$ cat src/rtl/dp_axis_polyvec_loader_pkg.sv
// Shared FSM encoding, default sizing and helpers for the polyvec loader.
package dp_axis_polyvec_loader_pkg;

  localparam int DEF_COE_WIDTH     = 39;
  localparam int DEF_ADDR_WIDTH    = 9;
  localparam int DEF_NUM_POLY      = 3;
  localparam int DEF_NUM_BASE_BANK = 8;

  typedef enum logic [1:0] {
    ST_IDLE  = 2'd0,
    ST_LOAD  = 2'd1,
    ST_FLUSH = 2'd2,
    ST_DONE  = 2'd3
  } state_t;

  // Poly counter width, kept at least one bit for single-poly builds.
  function automatic int poly_width(input int num_poly);
    return (num_poly > 1) ? $clog2(num_poly) : 1;
  endfunction

endpackage

$ cat src/rtl/dp_axis_polyvec_loader_if.sv
// AXI-Stream coefficient beat channel feeding the polyvec loader.
interface dp_axis_polyvec_loader_if #(
  parameter int COE_WIDTH     = dp_axis_polyvec_loader_pkg::DEF_COE_WIDTH,
  parameter int NUM_BASE_BANK = dp_axis_polyvec_loader_pkg::DEF_NUM_BASE_BANK
);
  logic [COE_WIDTH*NUM_BASE_BANK-1:0] tdata;
  logic                               tvalid;
  logic                               tlast;
  logic                               tready;

  modport master (output tdata, output tvalid, output tlast, input tready);
  modport slave  (input tdata, input tvalid, input tlast, output tready);
endinterface

$ cat src/rtl/dp_axis_polyvec_loader_addr_gen.sv
// Row and poly counters with wrap/last flags for the polyvec loader.
// Define DP_LOADER_BITREV_EN to emit bit-reversed row addresses (NTT input order).
module dp_axis_polyvec_loader_addr_gen
  import dp_axis_polyvec_loader_pkg::*;
#(
  parameter int ADDR_WIDTH = DEF_ADDR_WIDTH,
  parameter int NUM_POLY   = DEF_NUM_POLY,
  localparam int PW        = poly_width(NUM_POLY)
) (
  input  logic                  clk,
  input  logic                  rst,
  input  logic                  adv,
  input  logic                  clr,
  output logic [ADDR_WIDTH-1:0] wr_addr,
  output logic [PW-1:0]         poly_cnt,
  output logic                  addr_last,
  output logic                  vec_last
);

  logic [ADDR_WIDTH-1:0] addr_cnt_reg;
  logic [PW-1:0]         poly_cnt_reg;
  logic                  poly_last;

  assign addr_last = (addr_cnt_reg == {ADDR_WIDTH{1'b1}});
  assign poly_last = (poly_cnt_reg == PW'(NUM_POLY - 1));
  assign vec_last  = addr_last && poly_last;
  assign poly_cnt  = poly_cnt_reg;

  // Row counter wraps naturally at DEPTH; the poly counter steps on each row wrap.
  always_ff @(posedge clk) begin
    if (rst || clr) begin
      addr_cnt_reg <= '0;
      poly_cnt_reg <= '0;
    end else if (adv) begin
      addr_cnt_reg <= addr_cnt_reg + ADDR_WIDTH'(1);
      if (addr_last) begin
        poly_cnt_reg <= poly_last ? '0 : poly_cnt_reg + PW'(1);
      end
    end
  end

`ifdef DP_LOADER_BITREV_EN
  for (genvar gi = 0; gi < ADDR_WIDTH; gi++) begin : g_rev
    assign wr_addr[gi] = addr_cnt_reg[ADDR_WIDTH-1-gi];
  end
`else
  assign wr_addr = addr_cnt_reg;
`endif

endmodule

$ cat src/rtl/dp_axis_polyvec_loader.sv
// Streams coefficient beats into per-poly bank writes and pulses o_done per polyvec.
// Optional DP_LOADER_BITREV_EN (in the address generator) bit-reverses row addresses.
module dp_axis_polyvec_loader
  import dp_axis_polyvec_loader_pkg::*;
#(
  parameter int COE_WIDTH     = DEF_COE_WIDTH,
  parameter int ADDR_WIDTH    = DEF_ADDR_WIDTH,
  parameter int NUM_POLY      = DEF_NUM_POLY,
  parameter int NUM_BASE_BANK = DEF_NUM_BASE_BANK
) (
  input  logic                                clk,
  input  logic                                rst,
  input  logic                                i_start,
  dp_axis_polyvec_loader_if.slave             s_axis,
  output logic [NUM_BASE_BANK*NUM_POLY-1:0]   o_axi_we,
  output logic [ADDR_WIDTH*NUM_BASE_BANK-1:0] o_axi_wraddr,
  output logic [COE_WIDTH*NUM_BASE_BANK-1:0]  o_axi_data,
  output logic                                o_done,
  output logic                                o_busy,
  output logic                                o_err
);

  localparam int PW   = poly_width(NUM_POLY);
  localparam int WE_W = NUM_BASE_BANK * NUM_POLY;

  state_t                              state_reg, state_next;
  logic                                in_load, accept, clr;
  logic [ADDR_WIDTH-1:0]               wr_addr;
  logic [PW-1:0]                       poly_cnt;
  logic                                addr_last, vec_last;
  logic [WE_W-1:0]                     we_reg, we_next;
  logic [ADDR_WIDTH*NUM_BASE_BANK-1:0] wraddr_reg;
  logic [COE_WIDTH*NUM_BASE_BANK-1:0]  data_reg;
  logic                                err_reg;

  assign in_load       = (state_reg == ST_LOAD);
  assign s_axis.tready = in_load;
  assign accept        = s_axis.tvalid && in_load;
  assign clr           = (state_reg == ST_DONE);

  dp_axis_polyvec_loader_addr_gen #(
    .ADDR_WIDTH (ADDR_WIDTH),
    .NUM_POLY   (NUM_POLY)
  ) u_addr_gen (
    .clk       (clk),
    .rst       (rst),
    .adv       (accept),
    .clr       (clr),
    .wr_addr   (wr_addr),
    .poly_cnt  (poly_cnt),
    .addr_last (addr_last),
    .vec_last  (vec_last)
  );

  always_ff @(posedge clk) begin
    if (rst) state_reg <= ST_IDLE;
    else     state_reg <= state_next;
  end

  always_comb begin
    state_next = state_reg;
    o_done     = 1'b0;
    o_busy     = 1'b1;
    case (state_reg)
      ST_IDLE: begin
        o_busy = 1'b0;
        if (i_start) state_next = ST_LOAD;
      end
      ST_LOAD:  if (accept && vec_last) state_next = ST_FLUSH;
      ST_FLUSH: state_next = ST_DONE;
      ST_DONE: begin
        o_done     = 1'b1;
        state_next = ST_IDLE;
      end
      default:  state_next = ST_IDLE;
    endcase
  end

  for (genvar gi = 0; gi < NUM_POLY; gi++) begin : g_we
    assign we_next[gi*NUM_BASE_BANK +: NUM_BASE_BANK] =
        {NUM_BASE_BANK{accept && (poly_cnt == PW'(gi))}};
  end

  // Address and data hold between accepts; only the strobes drop on idle cycles.
  always_ff @(posedge clk) begin
    if (rst) begin
      we_reg     <= '0;
      wraddr_reg <= '0;
      data_reg   <= '0;
      err_reg    <= 1'b0;
    end else begin
      we_reg <= we_next;
      if (accept) begin
        wraddr_reg <= {NUM_BASE_BANK{wr_addr}};
        data_reg   <= s_axis.tdata;
        if (s_axis.tlast != addr_last) err_reg <= 1'b1;
      end
    end
  end

  assign o_axi_we     = we_reg;
  assign o_axi_wraddr = wraddr_reg;
  assign o_axi_data   = data_reg;
  assign o_err        = err_reg;

endmodule

$ cat src/flat_wrapper.sv
// flat-port wrapper written by rule: the top's interface ports become plain ports
module dp_axis_polyvec_loader_flat import dp_axis_polyvec_loader_pkg::*;
#(
  parameter int COE_WIDTH     = DEF_COE_WIDTH,
  parameter int ADDR_WIDTH    = DEF_ADDR_WIDTH,
  parameter int NUM_POLY      = DEF_NUM_POLY,
  parameter int NUM_BASE_BANK = DEF_NUM_BASE_BANK
)
  (clk, rst, i_start, o_axi_we, o_axi_wraddr, o_axi_data, o_done, o_busy, o_err, s_axis_tdata, s_axis_tvalid, s_axis_tlast, s_axis_tready);
  dp_axis_polyvec_loader_if #(.COE_WIDTH(COE_WIDTH), .NUM_BASE_BANK(NUM_BASE_BANK)) s_axis_i ();
  input  logic clk;
  input  logic rst;
  input  logic i_start;
  output logic [NUM_BASE_BANK*NUM_POLY-1:0] o_axi_we;
  output logic [ADDR_WIDTH*NUM_BASE_BANK-1:0] o_axi_wraddr;
  output logic [COE_WIDTH*NUM_BASE_BANK-1:0] o_axi_data;
  output logic o_done;
  output logic o_busy;
  output logic o_err;
  input wire logic [$bits(s_axis_i.tdata)-1:0] s_axis_tdata;
  input wire logic [$bits(s_axis_i.tvalid)-1:0] s_axis_tvalid;
  input wire logic [$bits(s_axis_i.tlast)-1:0] s_axis_tlast;
  output wire logic [$bits(s_axis_i.tready)-1:0] s_axis_tready;
  assign s_axis_i.tdata = s_axis_tdata;
  assign s_axis_i.tvalid = s_axis_tvalid;
  assign s_axis_i.tlast = s_axis_tlast;
  assign s_axis_tready = s_axis_i.tready;
  dp_axis_polyvec_loader #(.COE_WIDTH(COE_WIDTH), .ADDR_WIDTH(ADDR_WIDTH), .NUM_POLY(NUM_POLY), .NUM_BASE_BANK(NUM_BASE_BANK)) u_core (.clk(clk), .rst(rst), .i_start(i_start), .s_axis(s_axis_i), .o_axi_we(o_axi_we), .o_axi_wraddr(o_axi_wraddr), .o_axi_data(o_axi_data), .o_done(o_done), .o_busy(o_busy), .o_err(o_err));
endmodule
$ cat config.mk
export PLATFORM = asap7
export DESIGN_NAME = dp_axis_polyvec_loader_flat
export DESIGN_NICKNAME = d
export VERILOG_FILES = /design/src/rtl/dp_axis_polyvec_loader_pkg.sv /design/src/rtl/dp_axis_polyvec_loader_if.sv /design/src/rtl/dp_axis_polyvec_loader_addr_gen.sv /design/src/rtl/dp_axis_polyvec_loader.sv /design/src/flat_wrapper.sv
export SDC_FILE = /design/constraint.sdc
export NUM_CORES = 1
export LEC_CHECK = 0
export ABC_AREA = 1
export BUFFER_PORTS_ARGS = -buffer_cell BUFx2_ASAP7_75t_R
export CORE_AREA = 1 1 24 24.2
export CORNER = BC
export DETAILED_ROUTE_END_ITERATION = 8
export DIE_AREA = 0 0 25 25.2
export PLACE_DENSITY = 0.68
export SKIP_CTS_REPAIR_TIMING = 1
export SLEW_MARGIN = 20
export SYNTH_ARGS = -nofsm -noshare
export SYNTH_HDL_FRONTEND = slang
export SYNTH_SLANG_ARGS = --single-unit
export TNS_END_PERCENT = 50
$ cat constraint.sdc
# times in ps, capacitances in fF
create_clock -name clk -period 200 [get_ports clk]
set_input_delay 40 -clock clk [delete_from_list [all_inputs] [get_ports clk]]
set_output_delay 40 -clock clk [all_outputs]
set_load 0.5 [all_outputs]
==> results of run 1 <==
[worst paths after layout]
check                                                 start                                   endpoint  slack, ps  cells past startpoint
setup / recovery           u_core.state_reg[0]$_SDFFE_PP0P_                                     o_done         -2                      3
hold / removal                            s_axis_tdata[174]        u_core.o_axi_data[174]$_SDFFE_PP0P_          4                      4
setup reg to reg           u_core.state_reg[0]$_SDFFE_PP0P_        u_core.o_axi_data[159]$_SDFFE_PP0P_         13                      6
hold reg to reg   u_core.u_addr_gen.wr_addr[5]$_SDFFE_PP0P_  u_core.u_addr_gen.wr_addr[5]$_SDFFE_PP0P_         39                      1
[Yosys cell counts]
library cell,number
AOI21x1,9
NAND3x1,3
AND2x2,3
INVx2,1
OA21x2,638
AOI211x1,1
NOR2x1,17
NAND2x1,11
OA211x2,1
OAI21x1,5
NAND2x2,1
NOR3x1,2
INVx1,343
BUFx2,169
DFFHQNx1,338
BUFx6f,24
BUFx3,1
AO21x1,8
AND3x1,7
NOR2x2,1
[power by group through the flow]
stage	Clock, W	Combinational [W]	Sequential, W
3_3_place_gp	0	0.00132	0.00303
2_1_floorplan	0	0.000846	0.00303
5_1_grt	0.00212	0.00155	0.00295
6_report	0.00203	0.00148	0.00295
4_1_cts	0.00205	0.00133	0.00295
3_5_place_dp	0	0.00132	0.00303
[final cells by class]
type / count / area, sq um
fillers: 2429 / 243.4
flip-flops and latches: 338 / 98.58
repair buffers: 1109 / 83.89
multi-input cells: 707 / 72.39
inverters: 344 / 15.16
clock buffers: 30 / 7.713
well taps: 170 / 4.957
clock inverters: 4 / 0.6415
[per-layer routing]
metal / track usage / vias to the layer above / share of wire / wire length [um]
M6: 0 / 2 / 0 / 0
M7: 0 / - / 0.00067 / 4
M5: 0.05229 / 4 / 0.074 / 439
M4: 0.06803 / 441 / 0.15 / 914
M3: 0.1778 / 1416 / 0.43 / 2540
M1: - / 6770 / - / -
M2: 0.2120 / 8900 / 0.34 / 2049
[placed cells by master, fill, tap and decap left out, drive strengths merged, types with 5 or more instances in the layout]
cell	n
NOR2	18
INV	347
NAND2	12
OAI21	5
OA21	638
BUF	1139
AO21	8
DFFHQN	338
AND3	7
AOI21	9
[kinds of logic after synthesis]
kind of cell | after synthesis
buffers and inverters | 538
DFF | 338
and+or+nand+nor | 45
AOI/OAI and AO/OA | 662
[per-stage QoR]
step | area (sq um) | utilization | setup TNS [ps] | hold slack [ps]
after floorplan | 201.7 | - | 0 | 38.00
after global placement | 251.4 | 0.4773 | 0 | 39.26
after detailed placement | 251.4 | 0.4773 | 0 | 39.66
after CTS | 259.8 | 0.4932 | -146.0 | -14.97
after global routing | 283.3 | 0.5379 | -25.95 | -0.3099
final | 283.3 | 0.5379 | -3.556 | 3.730
[critical path: cells and delay by family, from the launching register on]
family / cells / cell delay, ps
DFF: 1 / 52
buffers and inverters: 2 / 33
and+or+nand+nor: 1 / 8
==> summary.txt, run 1 <==
Synth
  – Cell Area, Synth: slightly above 200 sq um
  – Cells after synthesis: about 1600
  – Post-synthesis sequential area ratio: 0.4887
  – Top cells by area, synth: DFFHQNx1, OA21x2, INVx1
  – Post-synthesis xor/xnor area fraction: 0
  – Cell variety after synth: 20
  – Ys Warns: 1
  – Combinational family with the most area after synthesis: compound AO/OA/AOI/OAI gates
  – Yosys top cell area share: 0.4887
  – Post-synth top area cell: DFFHQNx1
  – #FFs+latches synth: around 340
  – Compound-Gate Fraction of Synth Area: 0.3359
  – Post-Syn Area per Cell: approximately 0.13 sq um
  – Adder-Cell Fraction of Synth Area: 0
  – Simple-gate share of the synthesized area: 0.02190
  – Mapped Nets: 1900

Floorplanning
  – # IOs: between 700 and 800
  – Die outline width: 25 um
  – Core Rows: 85
  – Die Span Y: around 25 um
  – Starting density of the core: 0.3829
  – Die ar.: about 630 sq um
  – Core area: approximately 530 sq um

Route
  – Via count: ~18000
  – Via density: around 6.5
  – DRC errors left: 0
  – DR pass1 iterations: 4
  – Routed wire length: just under 6000 um
  – Drt initial violations: 350
  – WL/cell: between 2 and 2.5 um
  – Final ANT Viol Nets: 0

Critical path
  – Max incr delay on CP: a little over 50 ps
  – Crit path required time: approximately 160 ps
  – Critical path capture point type: primary output
  – Setup crit start kind: flip-flop
  – Crit-path max FO: 4
  – Slowest cell on the critical path: DFFHQNx2
  – Crit path cell chain: BUFx6f -> NOR2x2 -> BUFx3
  – Crit Path Category: flip-flop to primary output
  – WP data arrival: approximately 160 ps

STA
  – Hold Vio Cnt, Final: 0
  – Final clock skew: 6.327 ps
  – Tcrit/Tclk final: 1.011
  – Slew Limit Fails: 0
  – Slew headroom: 0.6631
  – Final worst slack: -2.104 ps
  – FMAX: just under 5 GHz
  – Least-Margin Pin Slew: 107.8 ps
  – RSZ-0062 raised after global routing: yes
  – Final setup violating endpoints: 2
  – Post-layout minimum cycle time: 202.1 ps

Global route
  – Total track usage: 0.1022
  – Vias in the first global route: about 15000
  – Largest net degree at the start of global routing: between 70 and 80
  – First-pass GRT wire length: roughly 8300 um
  – Remaining global-route overflow: 0

Job
  – Max Cap Viol: 0

Finish
  – Final #Nets: between 2000 and 3000
  – Largest register FFs: around 310
  – Non-filler cells, final: roughly 2700
  – Inserted Diodes: 0
  – Area Overhead vs Synth: 40.48%
  – Share of layout cells above drive strength 1: 0.7101

Placement
  – I/O Buffers: around 730
  – Hpwl dp: 4394 um
  – Placement Setup Slack: 11.70 ps
  – Placed Cells: roughly 2300
  – Final Wtd Congestion: just over 0.6

CTS
  – Worst-skew pair later-pin latency: between 60 and 70 ps
  – CTS tree: done
  – H-tree Lvls: 1
  – Max Root-Sink Buffers: 3
  – CTS root buffer: BUFx8
  – CTS buffer count: 19
  – Clock-pin slew on the worst setup and hold paths: roughly 17 ps
  – Clk sinks: about 340

Power and ir drop
  – Combinational power share: 0.229
  – Sequential power share: 0.457
  – Clock power frac: 0.314
  – Leak: around 180 nW
  – Switching fraction of total power: 0.2474
  – Pwr Density: between 20000 and 25000 nW/um^2
  – Power Internal: approximately 0.005 W
  – Psw: 0.001597 W
  – Power consumption: 0.006454 W
  – Peak supply drop: 9.475 mV

Run status
  – Status: finished, violations left
  – Failing checks: negative setup slack

Min path
  – Worst min path class: input pin to flip-flop
(Power assumes the default switching activity.)
==> run 2: changes to the inputs <==
--- a/config.mk
+++ b/config.mk
@@ -5,12 +5,11 @@
 export SDC_FILE = /design/constraint.sdc
 export NUM_CORES = 1
 export LEC_CHECK = 0
-export ABC_AREA = 1
 export BUFFER_PORTS_ARGS = -buffer_cell BUFx2_ASAP7_75t_R
-export CORE_AREA = 1 1 24 24.2
+export CORE_AREA = 1 1 23.9 24.1
 export CORNER = BC
 export DETAILED_ROUTE_END_ITERATION = 8
-export DIE_AREA = 0 0 25 25.2
+export DIE_AREA = 0 0 24.9 25.1
 export PLACE_DENSITY = 0.68
 export SKIP_CTS_REPAIR_TIMING = 1
 export SLEW_MARGIN = 20
==> summary.txt, run 2 <==
STA
  – FMAX: 4.917 GHz
  – Slew Limit Fails: 0
  – Hold Vio Cnt, Final: 0
  – RSZ-0062 raised after global routing: yes
  – Final setup violating endpoints: 15
  – Post-layout minimum cycle time: 203.4 ps
  – Slew headroom: 0.6163
  – Tcrit/Tclk final: 1.017
  – Final clock skew: 4.898 ps
  – Least-Margin Pin Slew: between 100 and 150 ps
  – Final worst slack: -3.362 ps

Synth
  – Yosys top cell area share: 0.4941
  – Post-synth top area cell: DFFHQNx1
  – Most frequent cells after synthesis: DFFHQNx1, INVx1, OA211x2
  – Mapped Nets: around 1900
  – Cell variety after synth: 27
  – Cells after synthesis: ~1600
  – Cell Area, Synth: about 200 sq um
  – Async SR Flop Fraction: 0
  – Post-synthesis sequential area ratio: 0.4941
  – Top cells by area, synth: DFFHQNx1, OA211x2, OR2x2
  – Post-Syn Area per Cell: between 0.1 and 0.15 sq um
  – Top_reg_cell synth: DFFHQNx1
  – Ys Warns: 1
  – #FFs+latches synth: 338

Finish
  – Non-filler cells, final: ~2400
  – Design area: between 200 and 300 sq um
  – Inserted Diodes: 0
  – Leading cell type in the layout, fill and taps excluded: BUFx2
  – Final #Nets: 2495
  – Filler instances: ~2600
  – Most frequent cells in the layout: BUFx2, DFFHQNx1, INVx1
  – Largest register FFs: about 310
  – Share of layout cells above drive strength 1: 0.6749
  – Area Overhead vs Synth: 29.29%

CTS
  – Worst-skew pair later-pin latency: about 66 ps
  – CTS root buffer: BUFx8
  – Clk sinks: roughly 340
  – CTS tree: done
  – CTS buffer count: 19
  – Max Root-Sink Buffers: 3
  – H-tree Lvls: 1
  – Clock-pin slew on the worst setup and hold paths: between 15 and 20 ps

Route
  – Drt initial violations: around 270
  – WL/cell: between 2 and 2.5 um
  – DR pass1 iterations: 4
  – M3 WL: 2238 um
  – DRC errors left: 0
  – Routed wire length: ~5500 um
  – M4 wire length: 934 um
  – Via count: ~16000
  – Via density: 6.714
  – Wl on M2: around 1900 um
  – Final ANT Viol Nets: 0

Critical path
  – Family with the most delay on the worst path: simple AND/OR/NAND/NOR gates
  – Crit-path max FO: 44
  – Crit path cell chain: INVx2 -> OR3x4 -> BUFx10 -> OR2x2 -> OA211x2
  – Critical path capture point type: flip-flop
  – Setup crit start kind: flip-flop
  – Sum of buffers and inverters on the critical path: 2
  – Max incr delay on CP: between 40 and 50 ps
  – Crit path required time: approximately 260 ps
  – Slowest cell on the critical path: DFFHQNx1
  – WP data arrival: around 270 ps
  – Crit Path Category: flip-flop to flip-flop

Global route
  – Total track usage: 0.09984
  – Largest net degree at the start of global routing: 72
  – Remaining global-route overflow: 0
  – First-pass GRT wire length: roughly 8100 um
  – Vias in the first global route: between 10000 and 15000

Placement
  – Placed Cells: between 2000 and 2500
  – I/O Buffers: about 730
  – Placed inst area: 248.5 sq um
  – Final Wtd Congestion: approximately 0.63
  – Hpwl dp: about 4200 um

Run status
  – Failing checks: negative setup slack
  – Status: finished, violations left

Floorplanning
  – Starting density of the core: 0.3805
  – Core Rows: between 80 and 90
  – Core area: between 500 and 600 sq um
  – Die ar.: between 600 and 700 sq um
  – # IOs: between 700 and 800
  – Die outline width: about 25 um
  – Die Span Y: roughly 25 um

Min path
  – Worst min path class: input pin to flip-flop

Power and ir drop
  – Leak: between 150 and 200 nW
  – Peak supply drop: around 9.4 mV
  – Pwr Density: 23920 nW/um^2

Job
  – Max Cap Viol: 0
==> run 2: cell types whose count changed after synthesis, sizes merged, moves of 5 or more <==
cell / delta
OR2: +313
OR4: +5
AO21: -7
NOR2: -15
AOI21: -6
OA211: +321
OR3: +6
INV: -5
OA21: -633
==> run 2: cell families (layout without fill, tap and decap cells) <==
logic type / Yosys count / after routing / synth area share
buffers and inverters: 535 / 1156 / 0.1485
XOR/XNOR: 2 / 2 / 0.001608
AO/OA/AOI/OAI: 341 / 341 / 0.2002
AND/OR/NAND/NOR: 352 / 353 / 0.1556
flip-flops: 338 / 338 / 0.4941
==> run 2: routing by layer <==
layer,global-route usage,part of all wire
M2,0.2119,0.35
M5,0.04581,0.078
M4,0.06286,0.17
M7,0,0
M6,0,0
M3,0.1759,0.41
==> run 2: area by class of cell <==
| class | instances | area [sq um] | share of cell area |
|---|---|---|---|
| Sequential cell | 338 | 98.56 | 0.3822 |
| Clock inverter | 4 | 0.4228 | 0.001640 |
| Timing Repair Buffer | 784 | 59.65 | 0.2313 |
| Clock buffer | 29 | 7.771 | 0.03013 |
| Tap cell | 170 | 4.957 | 0.01922 |
| Multi-Input combinational cell | 696 | 71.56 | 0.2775 |
| Inverter | 339 | 14.97 | 0.05806 |
==> run 2: final timing paths <==
check                                       startpoint                                   endpoint  slack (ps)  cells past startpoint
min                                   s_axis_tdata[44]         u_core.o_axi_data[44]$_SDFFE_PP0P_           5                      3
min reg2reg  u_core.u_addr_gen.wr_addr[8]$_SDFFE_PP0P_  u_core.u_addr_gen.wr_addr[8]$_SDFFE_PP0P_          41                      1
max                   u_core.state_reg[1]$_SDFFE_PP0P_         u_core.o_axi_data[11]$_SDFFE_PP0P_          -3                      5
max reg2reg           u_core.state_reg[1]$_SDFFE_PP0P_         u_core.o_axi_data[11]$_SDFFE_PP0P_          -3                      5
==> run 2: worst reg2reg max path, stage by stage (launching register included) <==
cell and delay, ps:
DFFHQNx1 43, INVx2 12, OR3x4 43, BUFx10 27, OR2x2 50, OA211x2 25
==> run 2: metrics by stage <==
stage | total power [W] | hold WS (ps) | setup slack, ps | utilization | TNS [ps]
floorplan | 0.003738 | 34.73 | 5.211 | - | 0
global placement | 0.004202 | 36.28 | -10.51 | 0.4741 | -1210
detailed placement | 0.004209 | 38.31 | -12.85 | 0.4741 | -1574
CTS | 0.006184 | -16.92 | -12.91 | 0.4897 | -15.00
global route | 0.006317 | 0.6793 | -11.93 | 0.4919 | -29.57
finish | 0.006168 | 5.474 | -3.362 | 0.4919 | -30.14
==> run 2: where the power goes <==
group,switching [W],internal [W],leakage (nW)
Clock,0.000927,0.00110,8.01
Combinational,0.000494,0.000695,121
Sequential,0.0000607,0.00289,55.2
Total,0.00148,0.00469,184
